<file path="config.mk">
export PLATFORM = asap7
export DESIGN_NAME = ctc_ws_gen_flat
export DESIGN_NICKNAME = d
export VERILOG_FILES = /design/src/rtl/ctc_ws_gen_if.sv /design/src/rtl/ctc_ws_gen.sv /design/src/flat_wrapper.sv
export SDC_FILE = /design/constraint.sdc
export NUM_CORES = 1
export LEC_CHECK = 0
export ABC_AREA = 1
export BUFFER_PORTS_ARGS = -buffer_cell BUFx3_ASAP7_75t_R
export CORE_UTILIZATION = 51
export CORNER = BC
export DETAILED_ROUTE_END_ITERATION = 10
export HOLD_SLACK_MARGIN = 10.0
export PLACE_DENSITY = 0.78
export SLEW_MARGIN = 20
export SYNTH_ARGS = -nofsm -noshare
export SYNTH_HDL_FRONTEND = slang
export SYNTH_SLANG_ARGS = --single-unit
</file>
<file path="constraint.sdc">
# times in ps, capacitances in fF
create_clock -name cph2 -period 204 [get_ports cph2]
set_clock_uncertainty 20 [all_clocks]
set_input_delay 20.4 -clock cph2 [delete_from_list [all_inputs] [get_ports cph2]]
set_output_delay 20.4 -clock cph2 [all_outputs]
set_load 3 [all_outputs]
</file>
<file path="src/rtl/ctc_ws_gen_if.sv">
// Pointer-operation handshake, word-select request and timing outputs of ctc_ws_gen.
// The master drives requests and observes timing; the slave is the generator itself.
interface ctc_ws_gen_if #(
  parameter int CW = 6,
  parameter int PW = 4
);
  logic          op_valid;
  logic [1:0]    op_code;
  logic [PW-1:0] op_imm;
  logic          op_ack;
  logic          ws_load;
  logic [2:0]    ws_mode;
  logic          ws;
  logic          sync;
  logic [CW-1:0] cnt;
  logic [PW-1:0] digit;
  logic          t_dlast;
  logic          t_wlast;
  logic [PW-1:0] ptr;
  logic          ptr_neq;

  modport master (
    output op_valid, op_code, op_imm, ws_load, ws_mode,
    input  op_ack, ws, sync, cnt, digit, t_dlast, t_wlast, ptr, ptr_neq
  );

  modport slave (
    input  op_valid, op_code, op_imm, ws_load, ws_mode,
    output op_ack, ws, sync, cnt, digit, t_dlast, t_wlast, ptr, ptr_neq
  );
endinterface

</file>
<file path="src/rtl/ctc_ws_gen.sv">
// Serial-word timing generator: bit-time counter, sync window, digit pointer and word-select decode.
// Outputs decode combinationally from state; ops and ws_load are taken only at word end (op_valid held until op_ack).
module ctc_ws_gen #(
  parameter int DIGITS     = 14,
  parameter int BITS       = 4,
  parameter int EXP_DIGITS = 3,
  parameter int SYNC_START = 45,
  parameter int SYNC_LEN   = 10
) (
  input  logic        cph2,
  input  logic        nrst,
  ctc_ws_gen_if.slave bus
);

  localparam int WT = DIGITS * BITS;
  localparam int CW = $clog2(WT);
  localparam int PW = $clog2(DIGITS);
  localparam int BW = $clog2(BITS);

  localparam logic [CW-1:0] CNT_LAST = CW'(WT - 1);
  localparam logic [BW-1:0] BIT_LAST = BW'(BITS - 1);
  localparam logic [PW-1:0] DIG_LAST = PW'(DIGITS - 1);
  localparam logic [PW-1:0] DIG_PEN  = PW'(DIGITS - 2);
  localparam logic [PW-1:0] EXP_LO   = PW'(EXP_DIGITS);
  localparam logic [PW-1:0] EXP_TOP  = PW'(EXP_DIGITS - 1);
  localparam logic [CW-1:0] SYNC_LO  = CW'(SYNC_START);
  localparam logic [CW-1:0] SYNC_HI  = CW'(SYNC_START + SYNC_LEN - 1);

  generate
    if (DIGITS < 2 || DIGITS > 16) begin : g_bad_digits
      $error("ctc_ws_gen: DIGITS out of range 2..16");
    end
    if (BITS < 2 || BITS > 8) begin : g_bad_bits
      $error("ctc_ws_gen: BITS out of range 2..8");
    end
    if (EXP_DIGITS < 1 || EXP_DIGITS > DIGITS - 2) begin : g_bad_exp
      $error("ctc_ws_gen: EXP_DIGITS out of range 1..DIGITS-2");
    end
    if (SYNC_START < 1 || SYNC_START > WT - 1) begin : g_bad_sync_start
      $error("ctc_ws_gen: SYNC_START out of range 1..WT-1");
    end
    if (SYNC_LEN < 1 || SYNC_START + SYNC_LEN > WT) begin : g_bad_sync_len
      $error("ctc_ws_gen: sync window must be non-empty and end inside the word");
    end
  endgenerate

  typedef enum logic [1:0] {
    OP_SET = 2'b00,
    OP_INC = 2'b01,
    OP_DEC = 2'b10,
    OP_CMP = 2'b11
  } op_e;

  typedef enum logic [2:0] {
    WS_P  = 3'd0,
    WS_WP = 3'd1,
    WS_W  = 3'd2,
    WS_X  = 3'd3,
    WS_XS = 3'd4,
    WS_M  = 3'd5,
    WS_MS = 3'd6,
    WS_S  = 3'd7
  } ws_mode_e;

  logic [CW-1:0] cnt_q;
  logic [BW-1:0] bit_q;
  logic [PW-1:0] digit_q;
  logic          t_dlast;
  logic          t_wlast;

  logic [PW-1:0] ptr_q;
  logic [PW-1:0] ptr_nxt;
  logic          neq_q;
  logic          neq_nxt;
  logic          op_acc;
  op_e           op_code;

  ws_mode_e      mode_q;
  logic          armed_q;
  logic          ws_hit;

  assign t_dlast = (bit_q == BIT_LAST);
  assign t_wlast = (cnt_q == CNT_LAST);

  // Bit and digit counters run alongside cnt so digit needs no divider for non-power-of-two BITS.
  always_ff @(posedge cph2 or negedge nrst) begin
    if (!nrst) begin
      cnt_q   <= '0;
      bit_q   <= '0;
      digit_q <= '0;
    end else begin
      cnt_q <= t_wlast ? '0 : cnt_q + CW'(1);
      if (t_dlast) begin
        bit_q   <= '0;
        digit_q <= t_wlast ? '0 : digit_q + PW'(1);
      end else begin
        bit_q <= bit_q + BW'(1);
      end
    end
  end

  assign op_code = op_e'(bus.op_code);
  assign op_acc  = bus.op_valid && t_wlast;

  always_comb begin
    ptr_nxt = ptr_q;
    neq_nxt = neq_q;
    unique case (op_code)
      OP_SET: ptr_nxt = (bus.op_imm > DIG_LAST) ? DIG_LAST : bus.op_imm;
      OP_INC: ptr_nxt = (ptr_q == DIG_LAST) ? '0 : ptr_q + PW'(1);
      OP_DEC: ptr_nxt = (ptr_q == '0) ? DIG_LAST : ptr_q - PW'(1);
      OP_CMP: neq_nxt = (ptr_q != bus.op_imm);
    endcase
  end

  // ptr and mode change only at the word boundary, so a word sees one stable pointer.
  always_ff @(posedge cph2 or negedge nrst) begin
    if (!nrst) begin
      ptr_q   <= '0;
      neq_q   <= 1'b0;
      armed_q <= 1'b0;
      mode_q  <= WS_P;
    end else begin
      if (op_acc) begin
        ptr_q <= ptr_nxt;
        neq_q <= neq_nxt;
      end
      if (t_wlast) begin
        armed_q <= bus.ws_load;
        if (bus.ws_load) begin
          mode_q <= ws_mode_e'(bus.ws_mode);
        end
      end
    end
  end

  always_comb begin
    ws_hit = 1'b0;
    unique case (mode_q)
      WS_P:  ws_hit = (digit_q == ptr_q);
      WS_WP: ws_hit = (digit_q <= ptr_q);
      WS_W:  ws_hit = 1'b1;
      WS_X:  ws_hit = (digit_q < EXP_LO);
      WS_XS: ws_hit = (digit_q == EXP_TOP);
      WS_M:  ws_hit = (digit_q >= EXP_LO) && (digit_q <= DIG_PEN);
      WS_MS: ws_hit = (digit_q >= EXP_LO);
      WS_S:  ws_hit = (digit_q == DIG_LAST);
    endcase
  end

  assign bus.op_ack  = op_acc;
  assign bus.ws      = armed_q && ws_hit;
  assign bus.sync    = (cnt_q >= SYNC_LO) && (cnt_q <= SYNC_HI);
  assign bus.cnt     = cnt_q;
  assign bus.digit   = digit_q;
  assign bus.t_dlast = t_dlast;
  assign bus.t_wlast = t_wlast;
  assign bus.ptr     = ptr_q;
  assign bus.ptr_neq = neq_q;

endmodule

</file>
<file path="src/flat_wrapper.sv">
// flat-port wrapper written by rule: the top's interface ports become plain ports
module ctc_ws_gen_flat 
#(
  parameter int DIGITS     = 14,
  parameter int BITS       = 4,
  parameter int EXP_DIGITS = 3,
  parameter int SYNC_START = 45,
  parameter int SYNC_LEN   = 10
)
  (cph2, nrst, bus_op_valid, bus_op_code, bus_op_imm, bus_ws_load, bus_ws_mode, bus_op_ack, bus_ws, bus_sync, bus_cnt, bus_digit, bus_t_dlast, bus_t_wlast, bus_ptr, bus_ptr_neq);
  ctc_ws_gen_if #(.CW((6)), .PW((4))) bus_i ();
  input  logic cph2;
  input  logic nrst;
  input wire logic [$bits(bus_i.op_valid)-1:0] bus_op_valid;
  input wire logic [$bits(bus_i.op_code)-1:0] bus_op_code;
  input wire logic [$bits(bus_i.op_imm)-1:0] bus_op_imm;
  input wire logic [$bits(bus_i.ws_load)-1:0] bus_ws_load;
  input wire logic [$bits(bus_i.ws_mode)-1:0] bus_ws_mode;
  output wire logic [$bits(bus_i.op_ack)-1:0] bus_op_ack;
  output wire logic [$bits(bus_i.ws)-1:0] bus_ws;
  output wire logic [$bits(bus_i.sync)-1:0] bus_sync;
  output wire logic [$bits(bus_i.cnt)-1:0] bus_cnt;
  output wire logic [$bits(bus_i.digit)-1:0] bus_digit;
  output wire logic [$bits(bus_i.t_dlast)-1:0] bus_t_dlast;
  output wire logic [$bits(bus_i.t_wlast)-1:0] bus_t_wlast;
  output wire logic [$bits(bus_i.ptr)-1:0] bus_ptr;
  output wire logic [$bits(bus_i.ptr_neq)-1:0] bus_ptr_neq;
  assign bus_i.op_valid = bus_op_valid;
  assign bus_i.op_code = bus_op_code;
  assign bus_i.op_imm = bus_op_imm;
  assign bus_i.ws_load = bus_ws_load;
  assign bus_i.ws_mode = bus_ws_mode;
  assign bus_op_ack = bus_i.op_ack;
  assign bus_ws = bus_i.ws;
  assign bus_sync = bus_i.sync;
  assign bus_cnt = bus_i.cnt;
  assign bus_digit = bus_i.digit;
  assign bus_t_dlast = bus_i.t_dlast;
  assign bus_t_wlast = bus_i.t_wlast;
  assign bus_ptr = bus_i.ptr;
  assign bus_ptr_neq = bus_i.ptr_neq;
  ctc_ws_gen #(.DIGITS(DIGITS), .BITS(BITS), .EXP_DIGITS(EXP_DIGITS), .SYNC_START(SYNC_START), .SYNC_LEN(SYNC_LEN)) u_core (.cph2(cph2), .nrst(nrst), .bus(bus_i));
endmodule
</file>
---- Word-level counts from Yosys, hierarchy flattened ----
Index checks and enable logic that the tools add are counted.
cells by class
  add/subtract/negate cells ............... 5
  $lt $le $gt $ge ......................... 7
  equal/unequal tests ..................... 17
  mux-type cells .......................... 8
  reductions and logical operators ........ 11
operators by type and width
  kind                   number
  $mux W4                4
  $eq A3 B3 Y1 const B   4
  $pmux W4 S3            1
  $add A4 B1 Y4 const B  2
  $eq A4 B4 Y1 const B   2
  $pmux W1 S8            1
  $add A6 B1 Y6 const B  1
  $eq A2 B2 Y1 const B   3
  $eq A3 B2 Y1 const B   2
  $eq A6 B6 Y1 const B   1
  $ge A6 B6 Y1 const B   1
  $le A6 B6 Y1 const B   1
  $mux W6                1
  $reduce_and A2 Y1      3
  $eq A4 B2 Y1 const B   1
  $eq A4 B4 Y1           1
  $ge A4 B2 Y1 const B   1
  $gt A4 B4 Y1 const B   1
  $le A4 B4 Y1           1
  $le A4 B4 Y1 const B   1
  $logic_and A1 B1 Y1    4
  $logic_not A4 Y1       1
  $lt A4 B2 Y1 const B   1
  $ne A4 B4 Y1           1
  other kinds (8)        8
word-level totals
  register bits after elaboration ......... 21
  input bits .............................. 13
  output and inout bits ................... 20
  logic and storage cells ................. 55

---- Depth between registers and ports, before layout ----
Gate-level depths: netlist of run 1.
  word-level depth ........................ 4
  depth in mapped cells ................... 9
  depth with buffers taken out ............ 8

---- Worst setup path after synthesis of run 1 ----
Ideal clock, no wire load.
  path type ............................... flip-flop to flip-flop
  from .................................... register u_core.digit_q[1] (netlist: u_core.bus.digit[1])
  to ...................................... register u_core.digit_q[3] (netlist: u_core.bus.digit[3])
  library setup time ...................... 14.7 ps
  data arrival time ....................... 169.5 ps
  required time ........................... 169.3 ps
  slack ................................... -0.2 ps
  stages on the path, launching flop included .. 8
  path buffers ............................ 0
  clock period less this slack ............ 204.2 ps
  cell sequence ........................... DFFASRHQNx1 > INVx1 > NAND2x1 > INVx1 > NAND2x1 > NOR2x1 > XOR2x2 > AND2x2
between the ends
  longest elaborated chain between the ends .. 2
RTL lines
  element                   RTL line          RTL
  start: declaration        ctc_ws_gen.sv:67  logic [PW-1:0] digit_q;
  start signal: assignment  ctc_ws_gen.sv:95  digit_q <= t_wlast ? '0 : digit_q + PW'(1);
  $add A4 B1 Y4             ctc_ws_gen.sv:95
  $mux W4                   ctc_ws_gen.sv:95
No other way between the ends.
A chain may end at the register's enable or synchronous reset.

---- Final worst setup path of run 1 ----
  from .................................... register u_core.digit_q[1] (netlist: u_core.bus.digit[1])
  to ...................................... output port bus_ws
between the ends
  longest elaborated chain between the ends .. 4
  elaborated cells between the ends (all ways) .. 10
  those cells by class .................... order compare: 4; eq/ne: 3; mux: 1; reduce/logical: 2
RTL lines
  element                                              RTL line                              RTL
  $ge A4 B2 Y1 / $le A4 B4 Y1 (equally long branches)  ctc_ws_gen.sv:145, ctc_ws_gen.sv:146
  $logic_and A1 B1 Y1                                  ctc_ws_gen.sv:145                     WS_M: ws_hit = (digit_q >= EXP_LO) && (digit_q <= DIG_PEN);
  $pmux W1 S8 (*)                                      ctc_ws_gen.sv:139                     unique case (mode_q)
  $logic_and A1 B1 Y1 (*)                              ctc_ws_gen.sv:152                     assign bus.ws = armed_q && ws_hit;
  end: declaration                                     flat_wrapper.sv:20                    output wire logic [$bits(bus_i.ws)-1:0] bus_ws;
Mark *: on every way between the ends. The rest lies on a longest branch, timed or not.

==> summary.txt, run 1 <==
Detailed routing
  – Via Count: 1957
  – DRT Pass-1 Iters: 3
  – Routed Antenna Nets: 0
  – Initial DRC count: 31
  – Vias per Instance: 5.66
  – Wire per inst: 1.41 µm
  – Final wirelength: 487 µm
  – DRC Markers: 0

Finish
  – Ant diodes: 0
  – Final Non-Filler Cells: 346
  – Register area: 7.96 µm²
  – Fin area: 33.9 µm²
  – Multi-input logic area: 13.5 µm²
  – FILL cells: 204
  – Area Overhead vs Synth: 48.1%
  – Share of layout cells above drive strength 1: 0.493
  – Fin nets: 312

Worst setup path
  – R2R Setup Slk: -5 ps
  – Critical path fanouts, max: 4
  – Slowest Stage Delay on Critical Path: 57 ps
  – Worst R2R Start: u_core.bus.cnt[0]
  – R2r endpoint: u_core.bus.ptr[0]
  – CP Launch Point: u_core.bus.digit[1]
  – Worst-path cell chain: INVx2 > NAND2x1 > INVx2 > NOR2x1 > AND3x1 > OAI21x1 > AOI21x1 > BUFx3
  – Top cell by count, worst path: INVx2
  – FF-to-FF path depth: 9
  – Worst EP arrival: 195 ps
  – Crit Path Category: flip-flop to output port
  – Data required, critical path: 164 ps
  – Slowest stage cell, crit path: DFFASRHQNx1
  – CP endpoint kind: output port
  – Crit path launch type: flip-flop

Logic synthesis
  – Share of the synthesized area in the top cell type: 0.348
  – Dominant cell by count in the synthesized netlist: NAND2x1
  – Seq/Total Area, Yosys: 0.348
  – Ys Warns: 1
  – Ranking of synthesized cells by area: DFFASRHQNx1 (35%), NAND2x1 (12%), NOR2x1 (7.6%)
  – Async S/R FF share, synth: 1.00
  – Top FF cell, synth: DFFASRHQNx1
  – Netlist Area Pre-Place: 22.9 µm²
  – Synthesized area per cell: 0.125 µm²
  – Post-synth top area cell: DFFASRHQNx1
  – Yosys cell types: 26
  – Synth cell count leaders: NAND2x1 (31), INVx1 (23), DFFASRHQNx1 (21)
  – Post-synthesis register bit count: 21
  – Syn Inst Count: 183

Global routing
  – GRT Total Usage: 0.0776
  – Largest net degree at the start of global routing: 22
  – First-pass GRT wire length: 761 µm
  – Number of global-route vias before repair: 1781
  – Global route overflow: 0

Min path
  – Hold depth: 5
  – Hold Path Sink: u_core.mode_q[0]
  – HP Class: primary input to flip-flop
  – Hold Crit Start: bus_ws_load

Floorplan
  – Initial Util: 0.532
  – Chip Height: 8.70 µm
  – Top-level I/O count: 33
  – Die ar.: 75.7 µm²
  – Core ar.: 43.0 µm²
  – Rows: 24
  – Die W: 8.70 µm

Power
  – Worst VDD drop: 2.20 mV
  – Lkg Pwr: 0.0244 µW
  – Final Power: 219 µW
  – Power Density: 6460 nW/µm²

Clock network
  – CTS tree: built
  – Buffer levels on the longest clock path: 2
  – Root buffer cell: BUFx2
  – CTS Sinks: 21
  – Clk Latency, worst-skew pair: 35 ps
  – CTS Buf Count: 3
  – Reg clk slew, reported paths: 26 ps
  – H-Tree Depth: 1

Timing
  – Final setup viols: 8
  – Unrepaired setup endpoints after global routing: true
  – Tmin final: 236 ps
  – Final Worst Setup Slack: -31.6 ps
  – Fmax: 4240 MHz
  – Slew margin rel.: 0.783
  – Max-slew violations: 0
  – Worst-margin pin slew: 69.4 ps
  – Post-route clock period utilization: 1.15
  – Hold Fails Final Rpt: 0

Status
  – Failing checks: negative setup slack
  – Status: complete, but fails checks

Placement
  – Global placer's final weighted congestion: 0.508
  – Placed Area: 28.8 µm²
  – Post-DP HPWL: 340 µm
  – DP Cell Count: 292
  – Number of I/O port buffers: 32

Job
  – Maxcap violations: 0
[cells in the final DEF (no fill, tap or decap), types with 7 or more instances in the layout]
master,instances
OAI21x1,13
BUFx2,34
INVx2,10
XOR2x2,10
AND2x2,7
AO21x1,9
AND3x1,9
TIEHIx1,21
NAND2x1,27
BUFx3,59
DFFASRHQNx1,21
INVx1,18
NOR2x1,19
[layout make-up]
class | instances | share of cell area
Tap cell | 48 | 0.0413
Multi-Input combinational cell | 127 | 0.400
Timing Repair Buffer | 96 | 0.246
Tie cell | 21 | 0.0271
Inverter | 29 | 0.0426
Sequential cell | 21 | 0.235
Clock buffer | 4 | 0.00860
[cells by family (layout without fill, tap and decap cells)]
| logic type | after synthesis | in the layout | share of synthesized area |
|---|---|---|---|
| AO/OA/AOI/OAI | 34 | 34 | 0.161 |
| buffers and inverters | 34 | 129 | 0.0790 |
| AND/OR/NAND/NOR | 80 | 80 | 0.320 |
| other | 1 | 21 | 0.00191 |
| flip-flops | 21 | 21 | 0.348 |
| XOR/XNOR | 13 | 13 | 0.0911 |
[critical path: cells and delay by family, from the launching register on]
family,cells,cell delay [ps]
AO/OA/AOI/OAI,2,18
flip-flops,1,57
AND/OR/NAND/NOR,3,47
buffers and inverters,3,38
[report_power, final]
part           switching [µW]  leakage (µW)  internal (µW)
sequential                  0       0.00234            101
clock                    47.0      0.000174           26.3
combinational            21.1        0.0218           23.6
[per-layer routing]
metal / wire length [µm] / vias up / share of wire / global-route usage
M1: - / 781 / - / -
M2: 183 / 1027 / 0.38 / 0.181
M3: 239 / 126 / 0.49 / 0.155
M4: 49 / 23 / 0.10 / 0.0173
M5: 14 / 0 / 0.029 / 0.0226
M6: 0 / 0 / 0 / 0
M7: 0 / - / 0 / 0
[through the flow]
step / setup TNS, ps / setup slack, ps / util / hold WS, ps
CTS: -52.9 / -28.9 / 0.764 / 11.3
global placement: 0 / 5.32 / 0.669 / 4.48
detailed placement: 0 / 0.674 / 0.669 / 4.78
floorplan: 0 / 2.72 / - / -16.5
finish: -57.8 / -31.6 / 0.788 / 13.7
global route: -110 / -39.5 / 0.788 / 12.5
[registers in the layout, summed over array words and instances (netlist names)]
signal / cells
u_core.bus.cnt: 6
u_core.armed_q: 1
u_core.bit_q: 2
u_core.bus.digit: 4
u_core.mode_q: 3
u_core.bus.ptr_neq: 1
u_core.bus.ptr: 4
[worst max-delay path by stage]
| stage | endpoint |
|---|---|
| after CTS | bus_ws |
| after global routing | bus_ws |
| after global placement | bus_ws |
| after floorplan | u_core.bus.ptr[0] |
| after detailed placement | u_core.bus.ptr[0] |
| final | bus_ws |
[what timing repair did]
item,in CTS,in global routing
gates resized for setup,16,4
hold endpoints to repair,30,0
hold buffers,30,0
setup endpoints to repair,7,15
pin swaps,12,5
setup buffers,10,10
No activity file was read; power rests on OpenSTA's default activity.
==> inputs of run 2 (changes only) <==
- BUFFER_PORTS_ARGS: -buffer_cell BUFx3_ASAP7_75t_R -> -buffer_cell BUFx4_ASAP7_75t_R
==> run 2 against run 1 <==
Effect of this change: the run still ends with negative setup slack unresolved; design area is 2.6% lower; global-route usage is 0.27 points higher; worst setup slack better by 2.5 ps; total power is 0.42% lower; via count is 6.6% lower; register-to-register slack worse by 5 ps; routed wire length is 6.6% lower; highest routed layer unchanged; worst hold slack worse by 1.1 ps; critical path depth stayed put; sequential power hardly changed.
==> summary.txt, run 2 (synthesized netlist as in run 1, its figures left out) <==
Detailed routing
  – Initial DRC count: 27 (-13%)
  – Routed Antenna Nets: 0 (unchanged)
  – Final wirelength: 455 µm (-6.6%)
  – DRT Pass-1 Iters: 3 (unchanged)
  – Via Count: 1827 (-6.6%)
  – Vias per Instance: 5.54 (-2.1%)
  – Wire per inst: 1.38 µm (-2.0%)
  – DRC Markers: 0 (unchanged)

Placement
  – Number of I/O port buffers: 32 (unchanged)
  – DP Cell Count: 294 (+0.68%)
  – Post-DP HPWL: 348 µm (+2.5%)
  – Global placer's final weighted congestion: 0.499 (-1.6%)

Finish
  – Most common cell after layout, fill and taps aside: BUFx4
  – Multi-input logic area: 13.5 µm² (unchanged)
  – Final Util: 0.767 (-0.0203)
  – Share of layout cells above drive strength 1: 0.457 (-0.0358)
  – Area Overhead vs Synth: 44.3%
  – Final Non-Filler Cells: 330 (-4.6%)
  – Register area: 7.96 µm² (unchanged)
  – FILL cells: 231 (+13%)
  – Ant diodes: 0 (unchanged)
  – Most frequent cells in the layout: BUFx4 (28), NAND2x1 (26), BUFx2 (25), BUFx3 (23)
  – Largest register FFs: 6 (unchanged)
  – Fin nets: 296 (-5.1%)

Timing
  – Slew margin rel.: 0.783 (about the same)
  – Unrepaired setup endpoints after global routing: true
  – Final Worst Setup Slack: -29.1 ps (+2.53 ps)
  – Worst-margin pin slew: 69.4 ps (+0.000168 ps)
  – Final setup viols: 8 (unchanged)
  – Tmin final: 233 ps (-2.53 ps)
  – Post-route clock period utilization: 1.14 (-0.0124)
  – Hold Fails Final Rpt: 0 (unchanged)
  – Fmax: 4290 MHz (+1.1%)
  – Max-slew violations: 0 (unchanged)

Power
  – Worst VDD drop: 1.97 mV (-11%)
  – Power Density: 6600 nW/µm² (+2.2%)
  – Psw: 68.5 µW (+0.64%)
  – Comb pwr share: 0.193 (-0.011)
  – Clk pwr share: 0.344 (+0.009)
  – Sequential share of power: 0.463 (+0.002)
  – Lkg Pwr: 0.0234 µW (-3.8%)
  – Pint: 150 µW (-0.89%)
  – Sw Ratio: 0.314 (+0.00330)
  – Final Power: 218 µW (-0.42%)

Job
  – Maxcap violations: 0 (unchanged)

Floorplan
  – Initial Util: 0.532 (unchanged)
  – Die ar.: 75.7 µm² (unchanged)
  – Die W: 8.70 µm (unchanged)
  – Chip Height: 8.70 µm (unchanged)
  – Core ar.: 43.0 µm² (unchanged)
  – Rows: 24 (unchanged)
  – Top-level I/O count: 33 (unchanged)

Worst setup path
  – Worst-path cell chain: XNOR2x2 > NAND2x2 > INVx2 > NAND2x1 > AOI21x1 > OAI21x1 > AOI21x1 > BUFx4f
  – CP endpoint kind: output port
  – Critical path fanouts, max: 4 (unchanged)
  – Top cell by count, worst path: AOI21x1
  – CP delay by family, top: flip-flops
  – R2R Setup Slk: -9 ps (-5 ps)
  – Crit path launch type: flip-flop
  – Data required, critical path: 164 ps (about the same)
  – R2r endpoint: u_core.bus.ptr[1]
  – Worst EP arrival: 193 ps (-3 ps)
  – FF-to-FF path depth: 9 (unchanged)
  – Worst R2R Start: u_core.bus.cnt[0]
  – Slowest stage cell, crit path: DFFASRHQNx1
  – Crit Path Category: flip-flop to output port
  – Slowest Stage Delay on Critical Path: 53 ps (-3 ps)
  – Worst Path Buf+Inv: 2 (-1)

Min path
  – Hold Path Sink: u_core.armed_q
  – Hold Crit Start: bus_ws_load
  – HP Class: primary input to flip-flop
  – Hold depth: 5 (unchanged)

Global routing
  – First-pass GRT wire length: 778 µm (+2.2%)
  – Largest net degree at the start of global routing: 22 (unchanged)
  – Global route overflow: 0 (unchanged)
  – GRT Total Usage: 0.0803 (+0.00269)
  – Number of global-route vias before repair: 1811 (+1.7%)

Clock network
  – CTS Sinks: 21 (unchanged)
  – CTS tree: built
  – Buffer levels on the longest clock path: 2 (unchanged)
  – Clk Latency, worst-skew pair: 36 ps (about the same)
  – CTS Buf Count: 3 (unchanged)
  – H-Tree Depth: 1 (unchanged)
  – Root buffer cell: BUFx2
  – Reg clk slew, reported paths: 27 ps (about the same)

Status
  – Status: complete, but fails checks
  – Failing checks: negative setup slack
==> run 2: changes by cell type in the layout (fill, tap and decap cells not counted), moves of 2 or more <==
cell,previous run,this run
BUFx3,59,23
BUFx2,34,25
BUFx4,0,28
INVx1,18,20
==> run 2: stage by stage <==
step	setup TNS [ps]	cell area, µm²	hold slack [ps]	setup WS [ps]
floorplan	0	23.8	-16.5	2.72
global placement	0	29.5	9.34	1.08
detailed placement	-0.201	29.5	9.24	-0.201
CTS	-64.2	32.8	11.5	-30.3
global route	-114	33.0	12.6	-39.3
finish	-69.7	33.0	12.7	-29.1
==> run 2: layout make-up <==
type	count	share of cell area
Timing Repair Buffer	80	0.227
Tap cell	48	0.0424
Inverter	29	0.0424
Tie cell	21	0.0278
Sequential cell	21	0.241
Clock buffer	4	0.00883
Multi-Input combinational cell	127	0.410
==> run 2: worst max path at each step <==
stage                              from                 to  slack (ps)  cells past startpoint
floorplan             u_core.bus.cnt[0]  u_core.bus.ptr[0]           3                      8
finish              u_core.bus.digit[2]             bus_ws         -29                      8
detailed placement    u_core.bus.cnt[1]  u_core.bus.ptr[1]        -0.2                      7
global route        u_core.bus.digit[3]             bus_ws         -39                      9
CTS                 u_core.bus.digit[2]             bus_ws         -30                      8
global placement    u_core.bus.digit[3]             bus_ws           1                      8
==> run 2: power groups by stage <==
stage | sequential, µW | clock [µW] | combinational (µW)
final | 101 | 75.1 | 42.1
after global routing | 101 | 79.8 | 44.2
after CTS | 101 | 75.8 | 41.5
after detailed placement | 104 | 0 | 32.8
after global placement | 104 | 0 | 32.7
after floorplan | 104 | 0 | 18.3
==> run 2: routing by layer <==
metal	track usage	vias to the layer above	wire [µm]
M7	0	-	0
M1	-	749	-
M2	0.185	967	177
M4	0.0194	23	41
M3	0.158	88	220
M5	0.0288	0	16
M6	0	0	0
==> run 2: worst min-delay path, delay by kind of cell <==
family,cells,cell delay (ps)
buffers and inverters,3,44
and+or+nand+nor,1,12
AOI/OAI and AO/OA,1,6
==> run 2: timing repair <==
| action | in CTS | in global routing |
|---|---|---|
| resized for setup | 16 | 4 |
| hold endpoints to repair | 30 | 0 |
| setup buffers | 11 | 0 |
| hold buffers | 21 | 0 |
| endpoints found under the setup margin | 8 | 15 |
| pin swaps | 14 | 7 |
==> inputs of run 3 (changes only) <==
- CORE_ASPECT_RATIO: default -> 1.4
==> run 3 against run 2 <==
Effect of this change: the run still ends with negative setup slack unresolved; routed wire length increased by 4.8%; via count rose by 3.8%; count of clock-buffer cells in the layout did not move; fmax is 0.93% higher; total power down 0.96%; sequential share of layout area is 0.80 points lower; global-route usage decreased by 0.15 points; combinational power is essentially flat; sequential power about the same; critical endpoint unchanged; highest routed layer unchanged.
==> summary.txt, run 3 (synthesized netlist as in run 1, its figures left out) <==
Global routing
  – Global route overflow: 0 (unchanged)
  – Largest net degree at the start of global routing: 22 (unchanged)
  – GRT Total Usage: 0.0788 (-0.00153)
  – First-pass GRT wire length: 792 µm (+1.8%)
  – Number of global-route vias before repair: 1818 (+0.39%)

Timing
  – Tmin final: 231 ps (-2.15 ps)
  – Hold Fails Final Rpt: 0 (unchanged)
  – Slew margin rel.: 0.769 (-0.0140)
  – Post-route clock period utilization: 1.13 (-0.0106)
  – Fmax: 4330 MHz (+0.93%)
  – Final setup viols: 3 (-5)
  – Unrepaired setup endpoints after global routing: true
  – Max-slew violations: 0 (unchanged)
  – Final Worst Setup Slack: -26.9 ps (+2.15 ps)
  – Worst-margin pin slew: 73.9 ps (+4.48 ps)
  – WHS: 14.9 ps (+2.20 ps)

Detailed routing
  – Final wirelength: 477 µm (+4.8%)
  – DR WL M4: 34 µm (-17%)
  – Wl on M2: 157 µm (-11%)
  – Via Count: 1896 (+3.8%)
  – DRT Pass-1 Iters: 4 (+1)
  – Initial DRC count: 30 (+11%)
  – Routed Antenna Nets: 0 (unchanged)
  – WL M3: 273 µm (+24%)
  – DRC Markers: 0 (unchanged)
  – Wire per inst: 1.36 µm (-1.2%)
  – Vias per Instance: 5.42 (-2.2%)

Worst setup path
  – R2r endpoint: u_core.bus.ptr[3]
  – CP delay by family, top: flip-flops
  – Top cell by count, worst path: AOI21x1
  – Worst path depth: 7 (-1)
  – Crit Path Category: flip-flop to output port
  – Worst EP arrival: 191 ps (-2 ps)
  – Worst R2R Start: u_core.bus.cnt[1]
  – Crit path launch type: flip-flop
  – FF-to-FF path depth: 9 (unchanged)
  – Worst-path cell chain: BUFx3 > NAND2x1 > OR4x1 > AOI21x1 > NOR2x1 > AOI21x1 > BUFx4f
  – R2R Setup Slk: 4 ps (+13 ps)
  – CP Launch Point: u_core.bus.digit[2]
  – Slowest stage cell, crit path: DFFASRHQNx1
  – CP endpoint kind: output port
  – Slowest Stage Delay on Critical Path: 54 ps (about the same)
  – Data required, critical path: 164 ps (about the same)
  – Critical path fanouts, max: 4 (unchanged)
  – Setup crit end: bus_ws
  – Worst Path Buf+Inv: 2 (unchanged)

Finish
  – Most frequent cells in the layout: BUFx3 (33), BUFx4 (28), NAND2x1 (27), BUFx2 (25)
  – FILL cells: 222 (-3.9%)
  – Register area: 7.96 µm² (unchanged)
  – Area Overhead vs Synth: 49.2%
  – Fin nets: 306 (+3.4%)
  – Share of layout cells above drive strength 1: 0.473 (+0.0152)
  – Most common cell after layout, fill and taps aside: BUFx3
  – Largest register FFs: 6 (unchanged)
  – Multi-input logic area: 13.5 µm² (unchanged)
  – Fin area: 34.2 µm² (+3.4%)
  – Ant diodes: 0 (unchanged)

Floorplan
  – Chip Height: 9.93 µm (+14%)
  – Top-level I/O count: 33 (unchanged)
  – Die W: 7.66 µm (-12%)
  – Initial Util: 0.521 (-0.0113)
  – Die ar.: 76.1 µm² (+0.51%)
  – Core ar.: 44.0 µm² (+2.2%)
  – Rows: 29 (+21%)

Min path
  – HP Class: primary input to flip-flop
  – Hold Crit Start: bus_ws_mode[1]

Clock network
  – Clk Latency, worst-skew pair: 34 ps (about the same)
  – CTS Buf Count: 3 (unchanged)
  – CTS tree: built
  – Root buffer cell: BUFx2
  – H-Tree Depth: 1 (unchanged)
  – CTS Sinks: 21 (unchanged)
  – Buffer levels on the longest clock path: 2 (unchanged)
  – Reg clk slew, reported paths: 26 ps (about the same)

Placement
  – Number of I/O port buffers: 32 (unchanged)
  – Global placer's final weighted congestion: 0.490 (-2.0%)
  – Place WS: 0.926 ps (+1.13 ps)
  – Post-DP HPWL: 353 µm (+1.3%)
  – Placed Area: 29.8 µm² (+1.3%)

Power
  – Worst VDD drop: 3.91 mV (+99%)
  – Lkg Pwr: 0.0248 µW (+5.9%)
  – Power Density: 6320 nW/µm² (-4.3%)

Status
  – Status: complete, but fails checks
  – Failing checks: negative setup slack

Job
  – Maxcap violations: 0 (unchanged)
run 3: power breakdown:
| part | total, µW | switching, µW | leakage [µW] | internal (µW) |
|---|---|---|---|---|
| Sequential | 101 | 0 | 0.00234 | 101 |
| Clock | 72.6 | 46.3 | 0.000174 | 26.3 |
| Combinational | 42.4 | 20.1 | 0.0223 | 22.3 |
| Total | 216 | 66.4 | 0.0248 | 150 |
run 3: area by class of cell:
class,instances,area share
Multi-Input combinational cell,127,0.397
Inverter,29,0.0410
Tap cell,58,0.0495
Tie cell,21,0.0269
Timing Repair Buffer,90,0.245
Clock buffer,4,0.00854
Sequential cell,21,0.233
run 3: metrics by stage:
stage	total power [µW]	util	instances	setup TNS (ps)
4_1_cts	218	0.751	340	-43.3
2_1_floorplan	123	-	203	0
3_3_place_gp	137	0.678	305	0
5_1_grt	222	0.777	350	-59.1
3_5_place_dp	137	0.678	305	0
6_report	216	0.777	350	-42.3
run 3: per-layer routing:
metal	track usage	part of all wire
M3	0.180	0.57
M6	0	0
M4	0.0208	0.071
M7	0	0
M2	0.159	0.33
M5	0.0179	0.025
run 3: how the worst min path moves through the flow:
stage,endpoint,depth (start not counted)
floorplan,u_core.armed_q,0
global placement,u_core.bus.ptr_neq,1
detailed placement,u_core.bus.ptr_neq,1
CTS,u_core.bus.ptr_neq,5
global route,u_core.mode_q[1],5
finish,u_core.mode_q[1],5
run 3: timing repair:
item | in CTS | in global routing
pin swaps | 11 | 15
hold buffers | 21 | 0
setup endpoints to repair | 8 | 15
gates resized for setup | 12 | 5
endpoints found under the hold margin | 30 | 0
setup buffers | 10 | 10
run 3: worst reg2reg max path: stages (launching register included):
cell and delay, ps:
DFFASRHQNx1 52, NOR2x2 15, NAND2x2 13, NOR2x2 11, AND3x4 19, BUFx3 16, OAI21x1 8, BUFx3 20
NAND2x1 10, OAI21x1 6
